`src/rtl/mitchell_pkg.sv`:
```
// Width helpers and per-stage control records for the Mitchell log-domain multiplier.
// Build option: define MITCHELL_SIGNED_EN for two's-complement operands (adds a sign bit per stage).
package mitchell_pkg;

  function automatic int unsigned max_bw(input int unsigned a, input int unsigned b);
    return (a > b) ? a : b;
  endfunction

  // At least one bit so a 1-bit operand still gets a legal k field.
  function automatic int unsigned k_bw(input int unsigned w);
    return (w <= 32'd1) ? 32'd1 : $clog2(w);
  endfunction

  typedef struct packed {
    logic valid;
    logic zero;
`ifdef MITCHELL_SIGNED_EN
    logic neg;
`endif
  } s1_ctl_t;

  typedef struct packed {
    logic valid;
    logic zero;
`ifdef MITCHELL_SIGNED_EN
    logic neg;
`endif
  } s2_ctl_t;

endpackage

```
`src/rtl/mitchell_lod.sv`:
```
// Leading-one detector: index k of the highest set bit, the bits below it
// left-aligned into a W-bit fraction, and a flag for an all-zero input.
module mitchell_lod
  import mitchell_pkg::*;
#(
  parameter int unsigned W  = 16,
  parameter int unsigned KW = 4
) (
  input  logic [W-1:0]  val,
  output logic [KW-1:0] k,
  output logic [W-1:0]  frac,
  output logic          zero
);

  // Upward scan: the last set bit seen is the leading one, so it wins.
  always_comb begin
    k    = {KW{1'b0}};
    frac = {W{1'b0}};
    for (int unsigned i = 0; i < W; i++) begin
      k    = val[i] ? KW'(i) : k;
      frac = val[i] ? (val << (W - i)) : frac;
    end
    zero = (val == {W{1'b0}});
  end

endmodule

```
`src/rtl/mitchell_mult_pipe.sv`:
```
// Three-stage Mitchell approximate multiplier with valid/ready handshake and sideband tag.
// Build option: MITCHELL_SIGNED_EN selects two's-complement operands and result.
module mitchell_mult_pipe
  import mitchell_pkg::*;
#(
  parameter int unsigned A_BW   = 16,
  parameter int unsigned B_BW   = 16,
  parameter int unsigned TAG_BW = 4
) (
  input  logic                 clk,
  input  logic                 rst,
  input  logic                 in_valid,
  output logic                 in_ready,
  input  logic [A_BW-1:0]      in_a,
  input  logic [B_BW-1:0]      in_b,
  input  logic [TAG_BW-1:0]    in_tag,
  output logic                 out_valid,
  input  logic                 out_ready,
  output logic [A_BW+B_BW-1:0] out_c,
  output logic [TAG_BW-1:0]    out_tag
);

  localparam int unsigned MAX_BW = max_bw(A_BW, B_BW);
  localparam int unsigned K_BW   = k_bw(MAX_BW);
  localparam int unsigned C_BW   = A_BW + B_BW;
  localparam int unsigned E_BW   = K_BW + 1;
  localparam logic [E_BW-1:0] FRAC_SH = E_BW'(MAX_BW);

  logic              en;
  logic [A_BW-1:0]   mag_a;
  logic [B_BW-1:0]   mag_b;
  logic [MAX_BW-1:0] lod_a_in, lod_b_in, x_a, x_b;
  logic [K_BW-1:0]   k_a, k_b;
  logic              zero_a, zero_b;

  s1_ctl_t           s1_ctl_d, s1_ctl_q;
  logic [K_BW-1:0]   s1_ka_d, s1_ka_q, s1_kb_d, s1_kb_q;
  logic [MAX_BW-1:0] s1_xa_d, s1_xa_q, s1_xb_d, s1_xb_q;
  logic [TAG_BW-1:0] s1_tag_d, s1_tag_q;

  s2_ctl_t           s2_ctl_d, s2_ctl_q;
  logic [E_BW-1:0]   s2_ksum_d, s2_ksum_q;
  logic [MAX_BW:0]   s2_fsum_d, s2_fsum_q;
  logic [TAG_BW-1:0] s2_tag_d, s2_tag_q;

  logic              out_valid_d, out_valid_q;
  logic [C_BW-1:0]   out_c_d, out_c_q;
  logic [TAG_BW-1:0] out_tag_d, out_tag_q;

  logic [E_BW-1:0]   s3_exp;
  logic [C_BW-1:0]   s3_mant, s3_mag, s3_res;

  assign en       = !out_valid_q || out_ready;
  assign in_ready = en;

`ifdef MITCHELL_SIGNED_EN
  logic neg_in;

  // Magnitudes; the most negative code negates to itself, which reads as 2^(BW-1) unsigned.
  always_comb begin
    mag_a  = in_a[A_BW-1] ? (A_BW'(0) - in_a) : in_a;
    mag_b  = in_b[B_BW-1] ? (B_BW'(0) - in_b) : in_b;
    neg_in = in_a[A_BW-1] ^ in_b[B_BW-1];
  end
`else
  always_comb begin
    mag_a = in_a;
    mag_b = in_b;
  end
`endif

  assign lod_a_in = MAX_BW'(mag_a);
  assign lod_b_in = MAX_BW'(mag_b);

  mitchell_lod #(.W(MAX_BW), .KW(K_BW)) u_lod_a (
    .val(lod_a_in), .k(k_a), .frac(x_a), .zero(zero_a)
  );

  mitchell_lod #(.W(MAX_BW), .KW(K_BW)) u_lod_b (
    .val(lod_b_in), .k(k_b), .frac(x_b), .zero(zero_b)
  );

  // Antilog: mantissa 1.f scaled by 2^(k1+k2+carry), then back down by the fraction width.
  always_comb begin
    s3_exp  = s2_ksum_q + E_BW'(s2_fsum_q[MAX_BW]);
    s3_mant = C_BW'({1'b1, s2_fsum_q[MAX_BW-1:0]});
    if (s2_ctl_q.zero) begin
      s3_mag = {C_BW{1'b0}};
    end else if (s3_exp >= FRAC_SH) begin
      s3_mag = s3_mant << (s3_exp - FRAC_SH);
    end else begin
      s3_mag = s3_mant >> (FRAC_SH - s3_exp);
    end
`ifdef MITCHELL_SIGNED_EN
    s3_res = s2_ctl_q.neg ? ({C_BW{1'b0}} - s3_mag) : s3_mag;
`else
    s3_res = s3_mag;
`endif
  end

  // Pipeline advance: every stage moves together on en, otherwise holds.
  always_comb begin
    if (en) begin
      s1_ctl_d.valid = in_valid;
      s1_ctl_d.zero  = zero_a | zero_b;
`ifdef MITCHELL_SIGNED_EN
      s1_ctl_d.neg   = neg_in;
`endif
      s1_ka_d     = k_a;
      s1_kb_d     = k_b;
      s1_xa_d     = x_a;
      s1_xb_d     = x_b;
      s1_tag_d    = in_tag;
      s2_ctl_d    = s1_ctl_q;
      s2_ksum_d   = E_BW'(s1_ka_q) + E_BW'(s1_kb_q);
      s2_fsum_d   = {1'b0, s1_xa_q} + {1'b0, s1_xb_q};
      s2_tag_d    = s1_tag_q;
      out_valid_d = s2_ctl_q.valid;
      out_c_d     = s2_ctl_q.valid ? s3_res : {C_BW{1'b0}};
      out_tag_d   = s2_ctl_q.valid ? s2_tag_q : {TAG_BW{1'b0}};
    end else begin
      s1_ctl_d    = s1_ctl_q;
      s1_ka_d     = s1_ka_q;
      s1_kb_d     = s1_kb_q;
      s1_xa_d     = s1_xa_q;
      s1_xb_d     = s1_xb_q;
      s1_tag_d    = s1_tag_q;
      s2_ctl_d    = s2_ctl_q;
      s2_ksum_d   = s2_ksum_q;
      s2_fsum_d   = s2_fsum_q;
      s2_tag_d    = s2_tag_q;
      out_valid_d = out_valid_q;
      out_c_d     = out_c_q;
      out_tag_d   = out_tag_q;
    end
  end

  // State registers with synchronous reset that drops everything in flight.
  always_ff @(posedge clk) begin
    if (rst) begin
      s1_ctl_q    <= '0;
      s1_ka_q     <= {K_BW{1'b0}};
      s1_kb_q     <= {K_BW{1'b0}};
      s1_xa_q     <= {MAX_BW{1'b0}};
      s1_xb_q     <= {MAX_BW{1'b0}};
      s1_tag_q    <= {TAG_BW{1'b0}};
      s2_ctl_q    <= '0;
      s2_ksum_q   <= {E_BW{1'b0}};
      s2_fsum_q   <= {(MAX_BW+1){1'b0}};
      s2_tag_q    <= {TAG_BW{1'b0}};
      out_valid_q <= 1'b0;
      out_c_q     <= {C_BW{1'b0}};
      out_tag_q   <= {TAG_BW{1'b0}};
    end else begin
      s1_ctl_q    <= s1_ctl_d;
      s1_ka_q     <= s1_ka_d;
      s1_kb_q     <= s1_kb_d;
      s1_xa_q     <= s1_xa_d;
      s1_xb_q     <= s1_xb_d;
      s1_tag_q    <= s1_tag_d;
      s2_ctl_q    <= s2_ctl_d;
      s2_ksum_q   <= s2_ksum_d;
      s2_fsum_q   <= s2_fsum_d;
      s2_tag_q    <= s2_tag_d;
      out_valid_q <= out_valid_d;
      out_c_q     <= out_c_d;
      out_tag_q   <= out_tag_d;
    end
  end

  assign out_valid = out_valid_q;
  assign out_c     = out_c_q;
  assign out_tag   = out_tag_q;

endmodule

```
`config.mk`:
```
export PLATFORM = ihp-sg13g2
export DESIGN_NAME = mitchell_mult_pipe
export DESIGN_NICKNAME = d
export VERILOG_FILES = /design/src/rtl/mitchell_pkg.sv /design/src/rtl/mitchell_lod.sv /design/src/rtl/mitchell_mult_pipe.sv
export SDC_FILE = /design/constraint.sdc
export NUM_CORES = 1
export LEC_CHECK = 0
export BUFFER_PORTS_ARGS = -buffer_cell sg13g2_buf_4
export CAP_MARGIN = 10
export CORE_ASPECT_RATIO = 0.9
export CORE_UTILIZATION = 50
export CTS_BUF_LIST = sg13g2_buf_8
export DETAILED_ROUTE_END_ITERATION = 8
export PLACE_DENSITY = 0.72
export SLEW_MARGIN = 20
export SYNTH_ARGS = -nofsm -noshare
export SYNTH_HDL_FRONTEND = slang
export SYNTH_SLANG_ARGS = --single-unit
```
`constraint.sdc`:
```
create_clock -name clk -period 1.9 [get_ports clk]
set_input_delay 0 -clock clk [delete_from_list [all_inputs] [get_ports clk]]
set_output_delay 0 -clock clk [all_outputs]
set_load 0.02 [all_outputs]
```
==> results of run 1 <==
## power breakdown
group / internal [uW] / switching (uW) / total [uW]
sequential: 3230 / 130 / 3360
clock: 660 / 577 / 1240
combinational: 659 / 831 / 1490
## logic make-up (layout without fill, tap and decap cells)
kind of cell    Yosys count  count (layout)  synth area share
flops                   108             108             0.312
buf+inv                 211             317            0.0996
other cells               1             108          0.000428
compound gates          418             418             0.252
mux                      59              59            0.0807
simple gates            455             455             0.223
xor+xnor                 38              38            0.0325
## state kept, by name (all words and copies together) (netlist names)
register,count
s2_ksum_q,5
s1_kb_q,4
s1_xa_q,15
s2_fsum_q,16
s1_tag_q,4
out_tag,4
out_valid,1
s1_ka_q,4
s1_ctl_q,2
s2_tag_q,4
s2_ctl_q,2
s1_xb_q,15
out_c,32
## layout by cell type (no fill, tap or decap), types with 5 or more instances in the layout
master and count:
nor2b_1 26, buf_8 17, nand2_1 132, nand3b_1 6, mux4_1 15, nand4_1 5
nor2_1 128, a21o_1 22, xnor2_1 26, dlygate4sd3_1 6, dfrbpq_1 108, buf_4 77
a22oi_1 37, a21oi_1 157, o21ai_1 140, or3_1 7, mux2_1 44, nand3_1 30
buf_2 10, and3_1 7, and2_1 16, buf_1 148, tiehi 108, or2_1 13
nand2b_1 19, nor3_1 52, a221oi_1 62, xor2_1 12, inv_1 59, nor4_1 7
## repair_timing
item	in CTS	in global routing
resized for setup	0	2
endpoints found under the hold margin	6	0
hold buffers	6	0
setup endpoints to repair	0	3
setup buffers	0	2
## critical path: stages, from the launching register on
cell,delay [ns]
dfrbpq_1,0.26
buf_1,0.19
xnor2_1,0.10
buf_2,0.14
buf_1,0.17
a221oi_1,0.41
nand2_1,0.12
o21ai_1,0.09
a221oi_1,0.13
nor3_1,0.09
## layout make-up
class                      count  area, um^2
clock buffer                  17         401
clock inverter                 4        21.8
fill                        1898       13800
inverter                      55         299
multi-input combinational    970        9990
sequential                   108        5290
tie                          108         784
timing repair buffer         241        2380
## how the worst max path moves through the flow
stage,startpoint,endpoint,slack [ns],cells past startpoint
after floorplan,s2_ksum_q[2],out_c[6],0.44,10
after global placement,s2_fsum_q[16],out_c[14],0.18,9
after detailed placement,s2_ksum_q[0],out_c[15],0.15,9
after CTS,s2_ksum_q[0],out_c[5],0.10,9
after global routing,s2_ksum_q[0],out_c[17],-0.009,9
final,s2_ksum_q[0],out_c[17],0.07,9
## metrics by stage
stage / worst slack, ns / util / cell area (um^2) / total power [uW] / hold WS, ns
floorplan: 0.436 / - / 17800 / 4500 / 0.110
global placement: 0.182 / 0.565 / 18600 / 4800 / 0.174
detailed placement: 0.148 / 0.565 / 18600 / 4820 / 0.173
CTS: 0.101 / 0.580 / 19100 / 6070 / 0.0247
global route: -0.00935 / 0.581 / 19200 / 6330 / 0.0504
finish: 0.0729 / 0.581 / 19200 / 6090 / 0.0455
## per-layer routing
layer / part of all wire / vias to the layer above
Metal5: 0.0058 / -
Metal4: 0.036 / 22
Metal3: 0.48 / 304
Metal2: 0.48 / 4483
Metal1: - / 4936
==> impl_results.md, run 1 <==
- Wire length on Metal3: 18,600 um
- Total number of vias: 9,745
- CP startpoint kind: register
- Reg2Reg Setup Slack: 0.07 ns
- Min-Delay Endpoint: s1_ka_q[1]
- Top-count cell post-synth: a21oi_1
- Largest net degree at the start of global routing: 17
- NumNets Final: 1,541
- I/O pin count: 78
- Peak VDD IR: 10,800 uV
- Tapcell count: 0
- GP Congestion: 0.523
- Antenna violations before repair: 0
- Synth top cells by count: a21oi_1, o21ai_1, nand2_1
- Area of the die: 0.0481 mm^2
- Crit path kind: reg2reg
- Synthesized area: 0.0170 mm^2
- Starting density of the core: 0.515
- Final Hold Viols: 0
- Max Cap Viol: 0
- Fin crit share: 0.962
- First-pass GRT wire length: 62,300 um
- Hold Crit Start: in_a[13]
- Max-fanout violation count: 1
- Hpwl dp: 31,000 um
- CP Max Fanout: 8
- Reg-to-reg startpoint: s2_ksum_q[0]
- Pleak: 0.946 uW
- Row count: 45
- Metal4 wire len: 1410 um
- Max clock buf depth: 2
- CTS clk-pin slew, worst paths: 0.04 ns
- Final Setup Violations: 0
- Tmin final: 1.83 ns
- GR Util All Layers: 0.107
- Fmax: 547 MHz
- Main synth FF type: dfrbpq_1
- Antenna Cells: 0
- Gate Count Post-Synth: 1,290
- Grt Metal2 use: 0.240
- Root Buffer: buf_8
- Worst R2R Path Depth: 9
- Share of the synthesized area in the top cell type: 0.312
- Worst min-delay path category: in2reg
- Drt pass-1 iters: 5
- TritonCTS Buffers: 17
- Residual DRC: 0
- Routed len/inst: 25.9 um
- Register area share after synthesis: 0.312
- Worst-Margin Slew: 0.416 ns
- Vias/cell: 6.48
- Max Slew Vio Count: 0
- Share of layout cells above drive strength 1: 0.0712
- Failing checks: fanout limit
- Critical Path End Type: register
- CTS tree: done
- Port bufs: 77
- Yosys cell types: 33
- Antenna Nets Post-Route: 0
- Pwr Density: 318 mW/mm^2
- Number of global-route vias before repair: 9,749
- Status: complete, but fails checks
- Hold path depth: 4
- Setup TNS: 0 ns
- Arrival time worst endpoint: 1.94 ns
- Placeable core area: 0.0330 mm^2
- RR Endpoint: out_c[17]
- Die width: 229 um
- H-tree depth: 4
- Placed insts: 1,474
- Synth Register Bits: 108
- Yosys top cell by area: dfrbpq_1
- Grt ovf: 0
- Mean Syn Cell Area: 13.2 um^2
- Number of synthesis warnings: 1
- Post-route insts no fill: 1,503
- Die H: 210 um
- 1st-iter DRT viols: 787
- Clock skew: 0.00724 ns
- Slew HR: 0.834
- GR Util Metal3: 0.189
- CP required: 2.01 ns
- Sink Count: 108
- Most used routing layer: Metal2
- Metal2 wire length: 18,700 um
- Routed WL: 38,900 um
- Area Overhead vs Synth: 12.9%
- Clock latency on the worst-skew pair: 0.24 ns
- Synth top area cells: dfrbpq_1, a21oi_1, o21ai_1
- Metal4 Use GR: 0.000973
(Power assumes the default switching activity.)
==> run 2, diff against run 1 <==
--- a/config.mk
+++ b/config.mk
@@ -5,6 +5,7 @@
 export SDC_FILE = /design/constraint.sdc
 export NUM_CORES = 1
 export LEC_CHECK = 0
+export ABC_AREA = 1
 export BUFFER_PORTS_ARGS = -buffer_cell sg13g2_buf_4
 export CAP_MARGIN = 10
 export CORE_ASPECT_RATIO = 0.9
@@ -12,7 +13,6 @@
 export CTS_BUF_LIST = sg13g2_buf_8
 export DETAILED_ROUTE_END_ITERATION = 8
 export PLACE_DENSITY = 0.72
-export SLEW_MARGIN = 20
 export SYNTH_ARGS = -nofsm -noshare
 export SYNTH_HDL_FRONTEND = slang
 export SYNTH_SLANG_ARGS = --single-unit
==> run 2 against run 1 <==
Compared with the run above:
- the run still ends with fanout limit unresolved
- synthesized cell count fell by 3.2%
- clock power barely moved
- total power fell by 2.8%
- combinational power fell by 9%
- highest routed layer unchanged
- sequential power barely moved
- non-clock buffer count fell by 32
- worst hold slack got worse by 0.021 ns
- register-to-register slack improved by 0.09 ns
- via count fell by 6.3%
- synthesized area fell by 10%
- worst setup slack improved by 0.094 ns
- utilization rose by 1.5 points
==> impl_results.md, run 2 <==
- Gate Count Post-Synth: 1,249 (-3.2%)
- Routed len/inst: 23.2 um (-10%)
- Synthesized area: 0.0152 mm^2 (-10%)
- Fmax: 577 MHz (+5.4%)
- Residual DRC: 0 (unchanged)
- Worst-Margin Slew: 0.357 ns (-0.0590 ns)
- Antenna Cells: 0 (unchanged)
- Status: complete, but fails checks
- Hold Crit Start: in_b[0]
- Synth top cells by count: nand2_1, o21ai_1, a21oi_1
- Most common cell after layout, fill and taps aside: nand2_1
- Min-Delay Endpoint: s1_xb_q[1]
- Clock skew: 0.00925 ns (+0.00200 ns)
- Reg2Reg Setup Slack: 0.17 ns (+0.09 ns)
- Worst min-delay path category: in2reg
- Tapcell count: 0 (unchanged)
- Register area share after synthesis: 0.348 (+0.0361)
- Slew HR: 0.858 (+0.0235)
- Arrival time worst endpoint: 1.86 ns (-0.08 ns)
- 1st-iter DRT viols: 590 (-25%)
- Pleak: 0.824 uW (-13%)
- I/O pin count: 78 (unchanged)
- Yosys cell types: 33 (unchanged)
- Area of the die: 0.0439 mm^2 (-8.8%)
- Comb power frac: 0.230 (-0.015)
- Die H: 200 um (-4.4%)
- Max Slew Vio Count: 0 (unchanged)
- Number of global-route vias before repair: 9,266 (-5.0%)
- Main synth FF type: dfrbpq_1
- Metal4 Use GR: 0.00113 (+0.000156)
- CP Max Fanout: 7 (-1)
- Switching share of power: 0.261 (+0.00798)
- Reg-to-reg startpoint: s2_ksum_q[0]
- Sink Count: 108 (unchanged)
- Row count: 43 (-4.4%)
- Antenna violations before repair: 0 (unchanged)
- RSZ-0062 raised after global routing: no
- Fill count: 1,718 (-9.5%)
- Number of synthesis warnings: 1 (unchanged)
- RR Endpoint: out_c[9]
- Vias/cell: 6.14 (-5.3%)
- Yosys top cell by area: dfrbpq_1
- Die width: 219 um (-4.5%)
- Total chip power: 5920 uW (-2.8%)
- CP startpoint kind: register
- Sw power: 1540 uW (+0.30%)
- Share of the synthesized area in the top cell type: 0.348 (+0.0361)
- Synth top area cells: dfrbpq_1, o21ai_1, nand2_1
- Placeable core area: 0.0298 mm^2 (-9.6%)
- GR Util All Layers: 0.106 (-0.000184)
- Top-count cell post-synth: nand2_1
- GP Congestion: 0.527 (+0.88%)
- Worst R2R Path Depth: 12 (+3)
- GR Util Metal3: 0.195 (+0.00602)
- Mean Syn Cell Area: 12.2 um^2 (-7.4%)
- Crit path kind: reg2reg
- Area Overhead vs Synth: 16.7%
- Final Hold Viols: 0 (unchanged)
- First-pass GRT wire length: 55,900 um (-10%)
- CTS tree: done
- Routed WL: 34,500 um (-11%)
- H-tree depth: 4 (unchanged)
- Worst hold slack: 0.0247 ns (-0.0208 ns)
- Final Setup Violations: 0 (unchanged)
- Most used routing layer: Metal2
- Setup TNS: 0 ns (unchanged)
- NumNets Final: 1,524 (-1.1%)
- Antenna Nets Post-Route: 0 (unchanged)
- Pint: 4380 uW (-3.8%)
- Tmin final: 1.73 ns (-0.0941 ns)
- Failing checks: fanout limit
- Pwr Density: 333 mW/mm^2 (+4.9%)
- Largest net degree at the start of global routing: 17 (unchanged)
- Critical Path End Type: register
- TritonCTS Buffers: 17 (unchanged)
- Max-fanout violation count: 1 (unchanged)
- Hpwl dp: 28,200 um (-9.0%)
- Fin crit share: 0.912 (-0.0495)
- Grt Metal2 use: 0.234 (-0.00659)
- Peak VDD IR: 10,400 uV (-4.1%)
- Root Buffer: buf_8
- Max clock buf depth: 2 (unchanged)
- Clock latency on the worst-skew pair: 0.24 ns (about the same)
- Max Cap Viol: 0 (unchanged)
- Hold path depth: 3 (-1)
- Drt pass-1 iters: 5 (unchanged)
- Max FFs per register: 32 (unchanged)
- Grt ovf: 0 (unchanged)
- Post-CTS setup buffers: 0 (unchanged)
- CP required: 2.03 ns (+0.02 ns)
- Most frequent cells in the layout: nand2_1, o21ai_1, a21oi_1, buf_1, inv_1
- Clock power share: 0.207 (+0.004)
- Total number of vias: 9,127 (-6.3%)
- Post-route insts no fill: 1,486 (-1.1%)
- Placed insts: 1,459 (-1.0%)
- Share of layout cells above drive strength 1: 0.0888 (+0.0176)
- Synth Register Bits: 108 (unchanged)
- Port bufs: 77 (unchanged)
- Starting density of the core: 0.510 (-0.00422)
- CTS clk-pin slew, worst paths: 0.04 ns (about the same)
- Sequential Power Share: 0.563 (+0.011)
-- run 2: cell types whose count changed after synthesis, moves of 36 or more --
cell     previous run  this run
nor3_1             52        16
buf_1             123        87
inv_1              55       111
mux2_1             44         2
o21ai_1           140       187
nand2_1           132       194
-- run 2: area by class of cell --
| type | instances | area, um^2 | area share |
|---|---|---|---|
| multi-input cells | 922 | 8450 | 0.476 |
| flip-flops and latches | 108 | 5290 | 0.298 |
| repair buffers | 209 | 2140 | 0.121 |
| tie cells | 108 | 784 | 0.0441 |
| inverters | 118 | 662 | 0.0373 |
| clock buffers | 17 | 401 | 0.0226 |
| clock inverters | 4 | 21.8 | 0.00123 |
-- run 2: worst max path at each step --
stage	endpoint	slack [ns]	start	cells past startpoint
after detailed placement	s2_fsum_q[16]	0.22	s1_xa_q[1]	22
after floorplan	s2_fsum_q[16]	0.46	s1_xa_q[1]	22
after CTS	s2_fsum_q[16]	0.21	s1_xa_q[1]	22
final	out_c[9]	0.17	s2_ksum_q[0]	12
after global placement	out_c[20]	0.25	s2_ksum_q[0]	15
after global routing	out_c[20]	0.02	s2_ksum_q[0]	15
-- run 2: stage by stage --
| step | instance area, um^2 | util | setup slack (ns) |
|---|---|---|---|
| final | 17800 | 0.596 | 0.167 |
| after global routing | 17800 | 0.596 | 0.0160 |
| after CTS | 17800 | 0.596 | 0.206 |
| after detailed placement | 17200 | 0.578 | 0.224 |
| after global placement | 17200 | 0.578 | 0.246 |
| after floorplan | 16000 | - | 0.457 |
-- run 2: timing repair --
action / 4_1_cts / 5_1_grt
gates resized for setup: 0 / 1
hold buffers: 6 / 0
hold endpoints to repair: 10 / 0
setup endpoints to repair: 0 / 2
-- run 2: critical path, stage by stage, from the launching register on --
cell,delay [ns]
dfrbpq_1,0.21
nand2_2,0.08
nor2_2,0.08
xnor2_1,0.18
buf_1,0.17
nor2_1,0.08
nor2_2,0.15
inv_2,0.09
buf_1,0.14
o21ai_1,0.18
nor2_1,0.08
nor4_2,0.12
nor2_1,0.06
-- run 2: cells by family (layout without fill, tap and decap cells) --
kind of cell | after synthesis | count (layout) | share of synthesized area
buffers and inverters | 218 | 348 | 0.0960
flip-flops | 108 | 108 | 0.348
multiplexers | 2 | 2 | 0.00239
AO/OA/AOI/OAI | 435 | 435 | 0.282
XOR/XNOR | 26 | 26 | 0.0248
AND/OR/NAND/NOR | 459 | 459 | 0.247
other | 1 | 108 | 0.000477
-- run 2: power by group through the flow --
stage               Combinational [uW]  Sequential (uW)  Clock, uW
floorplan                          958             3340          0
global placement                  1300             3360          0
detailed placement                1310             3360          0
CTS                               1320             3330       1250
global route                      1500             3340       1330
finish                            1360             3330       1230
-- run 2: per-layer routing --
metal   vias to the layer above  routed length, um  share of wire
Metal1                     4718                  -              -
Metal2                     4150              15900           0.46
Metal3                      247              17500           0.51
Metal4                       12               1030          0.030
Metal5                        -                 75         0.0022
==> run 3, diff against run 2 <==
--- a/config.mk
+++ b/config.mk
@@ -9,8 +9,10 @@
 export BUFFER_PORTS_ARGS = -buffer_cell sg13g2_buf_4
 export CAP_MARGIN = 10
 export CORE_ASPECT_RATIO = 0.9
+export CORE_MARGIN = 22
 export CORE_UTILIZATION = 50
 export CTS_BUF_LIST = sg13g2_buf_8
+export CTS_CLUSTER_SIZE = 6
 export DETAILED_ROUTE_END_ITERATION = 8
 export PLACE_DENSITY = 0.72
 export SYNTH_ARGS = -nofsm -noshare
==> run 3 against run 2 <==
Compared with the run above:
- the run still ends with fanout limit unresolved
- combinational power hardly changed
- count of clock-buffer cells in the layout unchanged
- worst setup slack got worse by 0.018 ns
- critical path depth decreased by 3
- routed wire length up 3.1%
- register-to-register slack worse by 0.02 ns
- cell count is 0.34% lower
- sequential power about the same
- utilization shrank 0.079 points
- clock power barely moved
- flip-flop and latch count did not move
- largest cell class unchanged
- highest routed layer unchanged
==> impl_results.md, run 3 (same netlist as run 2, synthesis figures left out) <==
- Hold Crit Start: in_a[3]
- Max Cap Viol: 0 (unchanged)
- Worst-Margin Slew: 0.327 ns (-0.0300 ns)
- RSZ-0062 raised after global routing: no
- NumNets Final: 1,519 (-0.33%)
- Fmax: 571 MHz (-1.1%)
- Routed WL: 35,600 um (+3.1%)
- Port bufs: 77 (unchanged)
- I/O pin count: 78 (unchanged)
- Vias/cell: 6.13 (-0.15%)
- Sw power: 1530 uW (-0.82%)
- CP peak stage delay: 0.26 ns (+0.05 ns)
- Fin crit share: 0.922 (+0.00972)
- Pleak: 0.820 uW (-0.54%)
- Antenna violations before repair: 0 (unchanged)
- CTS clk-pin slew, worst paths: 0.03 ns (about the same)
- Hpwl dp: 29,100 um (+3.4%)
- CP Max Fanout: 8 (+1)
- RR Endpoint: out_c[8]
- Reg2Reg Setup Slack: 0.15 ns (-0.02 ns)
- Crit path kind: reg2reg
- Area Overhead vs Synth: 16.6%
- Most common cell after layout, fill and taps aside: nand2_1
- Starting density of the core: 0.510 (unchanged)
- CP Depth: 9 (-3)
- Status: complete, but fails checks
- Residual DRC: 0 (unchanged)
- Number of global-route vias before repair: 9,245 (-0.23%)
- Fill count: 1,754 (+2.1%)
- Switching share of power: 0.259 (-0.00136)
- CP max-delay cell: xnor2_1
- Largest net degree at the start of global routing: 17 (unchanged)
- Row count: 43 (unchanged)
- Critical Path End Type: register
- Antenna Nets Post-Route: 0 (unchanged)
- Root Buffer: buf_8
- Grt ovf: 0 (unchanged)
- Comb power frac: 0.228 (-0.002)
- Failing checks: fanout limit
- 1st-iter DRT viols: 560 (-5.1%)
- Hold path depth: 4 (+1)
- Die width: 228 um (+4.1%)
- GR Util All Layers: 0.0998 (-0.00668)
- Die H: 209 um (+4.5%)
- Pint: 4370 uW (-0.12%)
- Critical-path cell list: nand2_2, nor2_2, xnor2_1, inv_2, buf_1, buf_1, a21oi_1, nand4_1, a21oi_1
- Sink Count: 108 (unchanged)
- Max Slew Vio Count: 0 (unchanged)
- Reg-to-reg startpoint: s2_fsum_q[16]
- Total chip power: 5900 uW (-0.30%)
- Most frequent cells in the layout: nand2_1, o21ai_1, a21oi_1, inv_1, buf_1
- Drt pass-1 iters: 5 (unchanged)
- CP required: 2.00 ns (-0.03 ns)
- Sequential Power Share: 0.565 (+0.002)
- Pwr Density: 333 mW/mm^2 (-0.17%)
- CP startpoint kind: register
- GP Congestion: 0.559 (+6.0%)
- Placeable core area: 0.0298 mm^2 (unchanged)
- Slew HR: 0.870 (+0.0120)
- Top Family by Delay on Critical Path: buffers and inverters
- Worst min-delay path category: in2reg
- Setup TNS: 0 ns (unchanged)
- Antenna Cells: 0 (unchanged)
- Tmin final: 1.75 ns (+0.0185 ns)
- Min-Delay Endpoint: s1_ctl_q[0]
- CP Buf/Inv Count: 3 (unchanged)
- Max FFs per register: 32 (unchanged)
- Total number of vias: 9,083 (-0.48%)
- Arrival time worst endpoint: 1.85 ns (about the same)
- Clock skew: 0.00576 ns (-0.00348 ns)
- Routed len/inst: 24.0 um (+3.4%)
- Worst R2R Path Depth: 9 (-3)
- Area of the die: 0.0477 mm^2 (+8.8%)
- Final Hold Viols: 0 (unchanged)
- Max-fanout violation count: 1 (unchanged)
- Max clock buf depth: 2 (unchanged)
- Tapcell count: 0 (unchanged)
- Final Setup Violations: 0 (unchanged)
- Peak VDD IR: 6810 uV (-34%)
- First-pass GRT wire length: 57,300 um (+2.6%)
- Clock latency on the worst-skew pair: 0.24 ns (about the same)
- Clock power share: 0.207 (about the same)
- H-tree depth: 4 (unchanged)
- Share of layout cells above drive strength 1: 0.0925 (+0.00368)
- TritonCTS Buffers: 17 (unchanged)
- CTS tree: done
## run 3: changes by cell type in the layout (fill, tap and decap cells not counted)
| cell | delta |
|---|---|
| buf_2 | +6 |
| buf_1 | -11 |
| buf_4 | -1 |
| dlygate4sd3_1 | +1 |
## run 3: worst max-delay path by stage
| stage | startpoint | endpoint | slack (ns) |
|---|---|---|---|
| 2_1_floorplan | s1_xa_q[1] | s2_fsum_q[16] | 0.46 |
| 3_3_place_gp | s2_fsum_q[16] | out_c[8] | 0.24 |
| 3_5_place_dp | s2_fsum_q[16] | out_c[4] | 0.19 |
| 4_1_cts | s2_fsum_q[16] | out_c[4] | 0.18 |
| 5_1_grt | s2_fsum_q[16] | out_c[1] | 0.007 |
| 6_report | s2_fsum_q[16] | out_c[8] | 0.15 |
## run 3: power by group through the flow
stage	clock, uW	sequential [uW]	combinational (uW)
final	1220	3330	1350
after global routing	1320	3350	1500
after CTS	1240	3330	1320
after detailed placement	0	3370	1300
after global placement	0	3360	1290
after floorplan	0	3340	958
## run 3: routing by layer
| layer | vias to the layer above | wire length (um) | part of all wire | GRT usage |
|---|---|---|---|---|
| Metal5 | - | 73 | 0.0021 | 0 |
| Metal4 | 4 | 1010 | 0.028 | 0.000637 |
| Metal3 | 247 | 17700 | 0.50 | 0.179 |
| Metal2 | 4122 | 16800 | 0.47 | 0.223 |
| Metal1 | 4710 | - | - | - |
## run 3: timing repair
item | in CTS | in global routing
gates resized for setup | 0 | 1
endpoints found under the setup margin | 0 | 3
setup buffers | 0 | 1
hold buffers | 7 | 0
endpoints found under the hold margin | 10 | 0
## run 3: final cells by class
cell class / instances / area [um^2] / area share
clock inverters: 4 / 21.8 / 0.00123
multi-input cells: 922 / 8450 / 0.477
inverters: 118 / 662 / 0.0373
tie cells: 108 / 784 / 0.0442
repair buffers: 204 / 2120 / 0.120
flip-flops and latches: 108 / 5290 / 0.298
clock buffers: 17 / 401 / 0.0226
## run 3: per-stage QoR
step	utilization	setup WS, ns	hold WS [ns]	cell area [um^2]	instances
detailed placement	0.577	0.193	0.168	17200	1452
finish	0.595	0.149	0.0401	17700	1481
global placement	0.577	0.244	0.167	17200	1452
floorplan	-	0.457	0.141	16000	1356
global route	0.595	0.00713	0.0239	17700	1481
CTS	0.595	0.181	0.0156	17700	1480
## run 3: tightest hold or removal path, stage by stage
cell and delay (ns):
buf_4 0.07, nor2_1 0.05, nand3_1 0.06, a21oi_1 0.06
